[config.mk]
export PLATFORM = asap7
export DESIGN_NAME = sseg_scan_mux
export DESIGN_NICKNAME = d
export VERILOG_FILES = /design/src/rtl/sseg_scan_mux.sv
export SDC_FILE = /design/constraint.sdc
export NUM_CORES = 1
export LEC_CHECK = 0
export BUFFER_PORTS_ARGS = -buffer_cell BUFx2_ASAP7_75t_R
export CAP_MARGIN = 10
export CORE_UTILIZATION = 63
export CORNER = WC
export CTS_CLUSTER_DIAMETER = 50
export DETAILED_ROUTE_END_ITERATION = 10
export GPL_ROUTABILITY_DRIVEN = 1
export PLACE_DENSITY = 0.92
export SYNTH_ARGS = -nofsm -noshare
export SYNTH_HDL_FRONTEND = slang
export SYNTH_SLANG_ARGS = --single-unit
[constraint.sdc]
# times in ps, capacitances in fF
create_clock -name clk -period 735 [get_ports clk]
set_clock_uncertainty 10 [all_clocks]
set_input_delay 147 -clock clk [delete_from_list [all_inputs] [get_ports clk]]
set_output_delay 147 -clock clk [all_outputs]
set_load 2 [all_outputs]
[src/rtl/sseg_scan_mux.sv]
// Multiplexed 7-seg scan driver with dead time and per-frame digit snapshot.
// Optional LEADING_ZERO_BLANK_EN blanks leading all-zero digits.
package sseg_pkg;
    typedef struct packed {
        logic [3:0] digito;
        logic       dp;
    } BCDnumber_t;
endpackage

module sseg_scan_mux
    import sseg_pkg::*;
#(
    parameter int N_DIGITS       = 4,
    parameter int REFRESH_DIV    = 100000,
    parameter int DEAD_CYCLES    = 16,
    parameter bit AN_ACTIVE_HIGH = 1'b0
) (
    input  logic                         clk,
    input  logic                         reset_n,
    input  logic                         en,
    input  BCDnumber_t [N_DIGITS-1:0]    digits,
    output BCDnumber_t                   hex,
    output logic       [N_DIGITS-1:0]    an,
    output logic                         frame_tick
);

    localparam int CW = $clog2(REFRESH_DIV);
    localparam int IW = $clog2(N_DIGITS);
    localparam logic [CW-1:0] DEAD_LAST = CW'(DEAD_CYCLES - 1);
    localparam logic [CW-1:0] SLOT_LAST = CW'(REFRESH_DIV - 1);
    localparam logic [IW-1:0] IDX_LAST  = IW'(N_DIGITS - 1);
    localparam logic [N_DIGITS-1:0] AN_OFF =
        AN_ACTIVE_HIGH ? {N_DIGITS{1'b0}} : {N_DIGITS{1'b1}};

    if (N_DIGITS < 2 || N_DIGITS > 8) begin : g_bad_n
        $error("sseg_scan_mux: N_DIGITS must be 2..8");
    end
    if (DEAD_CYCLES < 1) begin : g_bad_dead
        $error("sseg_scan_mux: DEAD_CYCLES must be >= 1");
    end
    if (REFRESH_DIV < DEAD_CYCLES + 2) begin : g_bad_div
        $error("sseg_scan_mux: REFRESH_DIV must be >= DEAD_CYCLES+2");
    end

    typedef enum logic [1:0] {IDLE, DEAD, DRIVE} state_t;

    state_t                     state_q, state_d;
    logic [IW-1:0]              idx_q, idx_d;
    logic [CW-1:0]              cnt_q, cnt_d;
    BCDnumber_t [N_DIGITS-1:0]  shadow_q, shadow_d;
    BCDnumber_t                 hex_d;
    logic [N_DIGITS-1:0]        an_d, sel, drive_sel;
    logic                       tick_d, frame_start, blank;

`ifdef LEADING_ZERO_BLANK_EN
    // Blank when no digit at or above idx carries anything visible.
    logic nz;
    always_comb begin
        nz = 1'b0;
        for (int i = 0; i < N_DIGITS; i++) begin
            if (i >= int'(idx_q) &&
                (shadow_q[i].digito != 4'd0 || shadow_q[i].dp))
                nz = 1'b1;
        end
        blank = (idx_q != '0) && !nz;
    end
`else
    assign blank = 1'b0;
`endif

    always_comb begin
        drive_sel        = '0;
        drive_sel[idx_q] = !blank;
    end

    always_comb begin
        state_d     = state_q;
        idx_d       = idx_q;
        cnt_d       = cnt_q;
        shadow_d    = shadow_q;
        hex_d       = hex;
        sel         = '0;
        tick_d      = 1'b0;
        frame_start = 1'b0;
        if (!en) begin
            state_d = IDLE;
            idx_d   = '0;
            cnt_d   = '0;
        end else begin
            unique case (state_q)
                IDLE: begin
                    state_d     = DEAD;
                    idx_d       = '0;
                    cnt_d       = '0;
                    frame_start = 1'b1;
                end
                DEAD: begin
                    cnt_d = cnt_q + CW'(1);
                    if (cnt_q == DEAD_LAST) begin
                        state_d = DRIVE;
                        sel     = drive_sel;
                    end
                end
                DRIVE: begin
                    if (cnt_q == SLOT_LAST) begin
                        state_d = DEAD;
                        cnt_d   = '0;
                        if (idx_q == IDX_LAST) begin
                            idx_d       = '0;
                            frame_start = 1'b1;
                        end else begin
                            idx_d = idx_q + IW'(1);
                            hex_d = shadow_q[idx_d];
                        end
                    end else begin
                        cnt_d = cnt_q + CW'(1);
                        sel   = drive_sel;
                    end
                end
                default: state_d = IDLE;
            endcase
        end
        if (frame_start) begin
            shadow_d = digits;
            hex_d    = digits[0];
            tick_d   = 1'b1;
        end
        an_d = AN_ACTIVE_HIGH ? sel : ~sel;
    end

    always_ff @(posedge clk or negedge reset_n) begin
        if (!reset_n) begin
            state_q    <= IDLE;
            idx_q      <= '0;
            cnt_q      <= '0;
            shadow_q   <= '0;
            hex        <= '0;
            an         <= AN_OFF;
            frame_tick <= 1'b0;
        end else begin
            state_q    <= state_d;
            idx_q      <= idx_d;
            cnt_q      <= cnt_d;
            shadow_q   <= shadow_d;
            hex        <= hex_d;
            an         <= an_d;
            frame_tick <= tick_d;
        end
    end

endmodule

# After elaboration in Yosys (flattened, before gate mapping)
# Cells that the tools add are included.
dict set report op_classes {
  n_reduce_logical 8
  eq_ne 10
  n_bitwise 1
  n_lt_le_gt_ge 3
  muxes 29
  n_addsub 2
}
# op n
set ops {}
lappend ops {{case mux 17 bit (3 select lines)} 1}
lappend ops {{2-to-1 mux 17 bit} 2}
lappend ops {{2-to-1 mux 5 bit} 6}
lappend ops {{adder 17 x 1 -> 17 bit (second input constant)} 1}
lappend ops {{== test 17 bit (second input constant)} 1}
lappend ops {{== test 17 x 4 -> 1 bit (second input constant)} 1}
lappend ops {{2-to-1 mux 2 bit} 6}
lappend ops {{2-to-1 mux 4 bit} 3}
lappend ops {{binary-select mux 5 bit (select 2 bit)} 1}
lappend ops {{case mux 4 bit (2 select lines)} 1}
lappend ops {{< comparator 2 x 3 -> 1 bit (second input constant)} 2}
lappend ops {{!= test 3 bit (second input constant)} 2}
lappend ops {{case mux 2 bit (3 select lines)} 1}
lappend ops {{nonzero test 2 bit} 3}
lappend ops {{2-to-1 mux 1 bit} 5}
lappend ops {{== test 2 bit (second input constant)} 2}
lappend ops {{!= test 4 x 1 -> 1 bit (second input constant)} 1}
lappend ops {{inverter 4 bit} 1}
lappend ops {{case mux 2 bit (2 select lines)} 1}
lappend ops {{AND reduction 2 bit} 2}
lappend ops {{AND reduction 4 bit} 1}
lappend ops {{!= test 3 x 1 -> 1 bit (second input constant)} 1}
lappend ops {{adder 2 x 1 -> 2 bit (second input constant)} 1}
lappend ops {{demux 1 bit (select 2 bit)} 1}
lappend ops {{other kinds (6)} 6}
dict set report totals {
  wordCells 68
  regBits 51
  output_inout_bits 10
}

# Longest topological paths before layout
dict set report depth {
  depth_word 8
  mapped_depth 8
  depth_no_buf 5
}

# Worst setup path before layout
# OpenSTA, ideal clock, no wires.
dict set report synth_path {
  kind {flip-flop to flip-flop}
  startpoint {register cnt_q[2]}
  endpoint {register cnt_q[15]}
  period_less_slack_ps 458.1
  n_path_buf 2
  path_slack_ps 276.9
  required_ps 692.5
  setup_ps 32.5
  arrival_time_ps 415.7
  path_stages_with_launch 8
  path_cell_list {DFFASRHQNx1 > OR3x1 > OR4x1 > OR3x1 > BUFx6f > OAI21x1 > OA211x2 > BUFx6f}
}
dict set report synth_via {
  elab_chain_len 4
}
# element line_no
set synth_rtl {}
lappend synth_rtl {{start, declared} 49} ;# logic [CW-1:0] cnt_q, cnt_d;
lappend synth_rtl {{start signal, assigned} 143} ;# cnt_q <= cnt_d;
lappend synth_rtl {{adder 17 x 1 -> 17 bit or == test 17 bit (tied branches)} {98, 116, 105}}
lappend synth_rtl {{2-to-1 mux 17 bit} 105} ;# if (cnt_q == SLOT_LAST) begin
lappend synth_rtl {{case mux 17 bit (3 select lines) *} 90} ;# unique case (state_q)
lappend synth_rtl {{2-to-1 mux 17 bit *} 85} ;# if (!en) begin
# Mark *: on every way between the ends. The rest lies on a longest branch, timed or not.
# A chain may end at the register's enable or synchronous reset.

# Final worst setup path
dict set report layout_path {
  startpoint {register idx_q[1]}
  endpoint {register shadow_q[18] in the netlist's numbering}
}
dict set report layout_via {
  elab_chain_len 5
}
# element line_no
set layout_rtl {}
lappend layout_rtl {{start, declared} 48} ;# logic [IW-1:0] idx_q, idx_d;
lappend layout_rtl {{start signal, assigned} 142} ;# idx_q <= idx_d;
lappend layout_rtl {{== test 2 bit} 108} ;# if (idx_q == IDX_LAST) begin
lappend layout_rtl {{2-to-1 mux 1 bit} 108}
lappend layout_rtl {{2-to-1 mux 1 bit} 105}
lappend layout_rtl {{case mux 1 bit (2 select lines)} 90}
lappend layout_rtl {{2-to-1 mux 1 bit} 85}
lappend layout_rtl {{end signal, assigned} 144} ;# shadow_q <= shadow_d;
lappend layout_rtl {{end, declared} 50} ;# BCDnumber_t [N_DIGITS-1:0] shadow_q, shadow_d;
# No other way between the ends.

==> out/metrics.csv <==
stage,metric,value,unit
layout,Area Overhead vs Synth,13.8,%
floorplan,height of the die,9.59,um
timing,"Hold Vio Cnt, Final",0,
synthesis,Post-Syn Area per Cell,0.145,um^2
grt,GR Overflow Total,0,
cts,clock slew at reported path FFs,58,ps
synthesis,"top cells by count, synth","46 x DFFASRHQNx1, 33 x INVx1, 32 x OA21x2",
detailed_routing,final wirelength,605,um
grt,largest net degree at the start of global routing,26,
timing,Pins Over Slew Limit,0,
floorplan,# rows,27,
floorplan,die area,92.0,um^2
hold_path,type of the tightest min-delay check,in -> async,
setup_path,Crit. Startpoint,idx_q[1],
cts,CTS tree,done,
floorplan,num ports,33,
cts,CTS H-tree depth,2,
setup_path,CP arrival,598,ps
layout,share of cells above drive strength 1,36.3,%
floorplan,CORE AREA,55.1,um^2
timing,RSZ-0062 raised after global routing,no,
synthesis,top_reg_cell synth,DFFASRHQNx1,
timing,Worst slew margin,25.2,%
cts,insertion delay to the later sink of the worst-skew pair,81,ps
cts,Post-CTS Setup Bufs,0,
timing,Final Critical Period,531,ps
setup_path,worst setup path category,reg -> reg,
detailed_routing,DRC Markers,0,
grt,first-pass GRT wire length,1010,um
outcome,status,completed,
setup_path,Worst setup EP type,flop,
grt,vias in the first global route,2318,
placed_design,dpl hpwl,451,um
floorplan,Die W,9.59,um
cts,hold-fix buffers at CTS,0,
setup_path,Critical R2R Launch,idx_q[1],
synthesis,post-synthesis sequential element count,46,
timing,Final period util,72.3,%
timing,final setup fails,0,
placed_design,Port Buffer Count,32,
synthesis,number of unique standard cell types used by synthesis,30,
timing,Total Neg Setup Slack,0,ps
detailed_routing,Detailed Routing Iterations Pass 1,4,
timing,fmax,1.88,GHz
pwr,Tot Pwr,0.108,mW
setup_path,element type at the critical path start,flop,
layout,Nets,343,
detailed_routing,DRT antenna net count,0,
cts,CTS root buf,BUFx2,
synthesis,Area contributors post-synth,"DFFASRHQNx1 48%, OA21x2 9.0%, OR3x1 5.3%, NAND2x1 4.3%, INVx1 4.0%",
setup_path,worst-path maximum fanout,21,
pwr,leakage,385,nW
floorplan,initial core utilization,65.9,%
detailed_routing,routed vias/inst,6.54,
synthesis,dominant cell type by area after synthesis,DFFASRHQNx1,
synthesis,Synth top area share,48.0,%
pwr,P per Cell Area,2600,mW/mm^2
synthesis,ys async rst share,100,%
synthesis,synth warn,1,
cts,CTS sink cnt,46,
placed_design,GP Congestion,0.542,
grt,Tot GR Track Use,8.59,%
synthesis,"Seq/Total Area, Yosys",48.0,%
cts,number of gates resized after cts,0,
cts,Num CTS Buffers,5,
setup_path,Worst EP required,802,ps
synthesis,most frequent cell after synthesis,DFFASRHQNx1,
detailed_routing,via count,2447,
pwr,Max IR drop VDD,0.000946,V
synthesis,Mapped Cells,250,
flow_run,total of max-cap violations,0,
detailed_routing,wire length per cell,1.62,um
layout,Antenna Diode Count,0,
detailed_routing,Iter 0 DRT Violations,37,
timing,Worst Tran Pin Value,239,ps
synthesis,Synth Cell Area,36.3,um^2
cts,clock buffer depth,2,
-- layout by cell type (no fill, tap or decap), drive strengths merged --
cell       netlist  final
NOR3             2      2
AOI21            2      2
NOR2             5      5
AND4             6      6
AND2             6      6
OR3             22     22
AND5             1      1
BUF             16     41
INV             33     33
OAI21            6      6
AO21            18     18
TIEHI            1     46
OR2              6      6
OA21            32     32
AO31             1      1
AND3            12     12
OA211            3      3
XNOR2            1      1
NAND2           18     18
DFFASRHQN       46     46
XOR2             4      4
OR4              4      4
OA22             5      5
-- final cells by class --
| type | instances | area, um^2 |
|---|---|---|
| clock buffers | 7 | 0.510 |
| fillers | 309 | 13.8 |
| inverters | 33 | 1.44 |
| multi-input cells | 154 | 15.9 |
| flip-flops and latches | 46 | 17.4 |
| well taps | 54 | 1.57 |
| tie cells | 46 | 2.01 |
| repair buffers | 34 | 2.48 |
-- where the power goes --
group / internal [mW] / switching [mW]
Sequential: 0.0495 / 0.00347
Clock: 0.00752 / 0.0167
Combinational: 0.0163 / 0.0137
-- per-stage QoR --
stage          hold slack (ps)  utilization [%]  cells  area, um^2  worst slack, ps
6_report                  71.3             75.0    374        41.3              204
5_1_grt                   70.7             75.0    374        41.3              186
4_1_cts                   73.7             75.0    374        41.3              209
3_5_place_dp              95.5             74.0    367        40.8              205
3_3_place_gp              93.9             74.0    367        40.8              211
2_1_floorplan             89.7                -    295        38.3              277
-- metal layers --
| metal | share of wire [%] | track usage (%) | wire length (um) |
|---|---|---|---|
| M2 | 34 | 19.4 | 206 |
| M4 | 13 | 2.78 | 77 |
| M6 | 0 | 0 | 0 |
| M7 | 0 | 0 | 0 |
| M5 | 3.1 | 2.24 | 19 |
| M3 | 50 | 17.6 | 303 |
-- worst paths after layout --
path                       slack (ps)            to  depth (start not counted)
max reg2reg                       204  shadow_q[18]                          4
min                                71     cnt_q[12]                          1
min reg2reg                        94        hex[0]                          2
max                               204  shadow_q[18]                          4
max in group asynchronous         475  shadow_q[10]                          2
min in group clk                   77  shadow_q[17]                          2
-- flip-flops by register name, indices dropped and copies added (netlist names) --
register,count
state_q,2
shadow_q,15
frame_tick,1
an,4
idx_q,2
hex,5
cnt_q,17
-- cell families after synthesis --
group	count (synthesis)	share of synthesized area (%)
compound gates	67	20.0
xor+xnor	5	2.21
buf+inv	49	8.19
flops	46	48.0
other cells	1	0.120
simple gates	82	21.5
-- critical path: stages (launching register included) --
cell and delay [ps]:
DFFASRHQNx1 176, NOR2x1 54, NOR2x1 119, NOR2x2 99, AO21x2 59
Power figures use the tool's default switching activity.
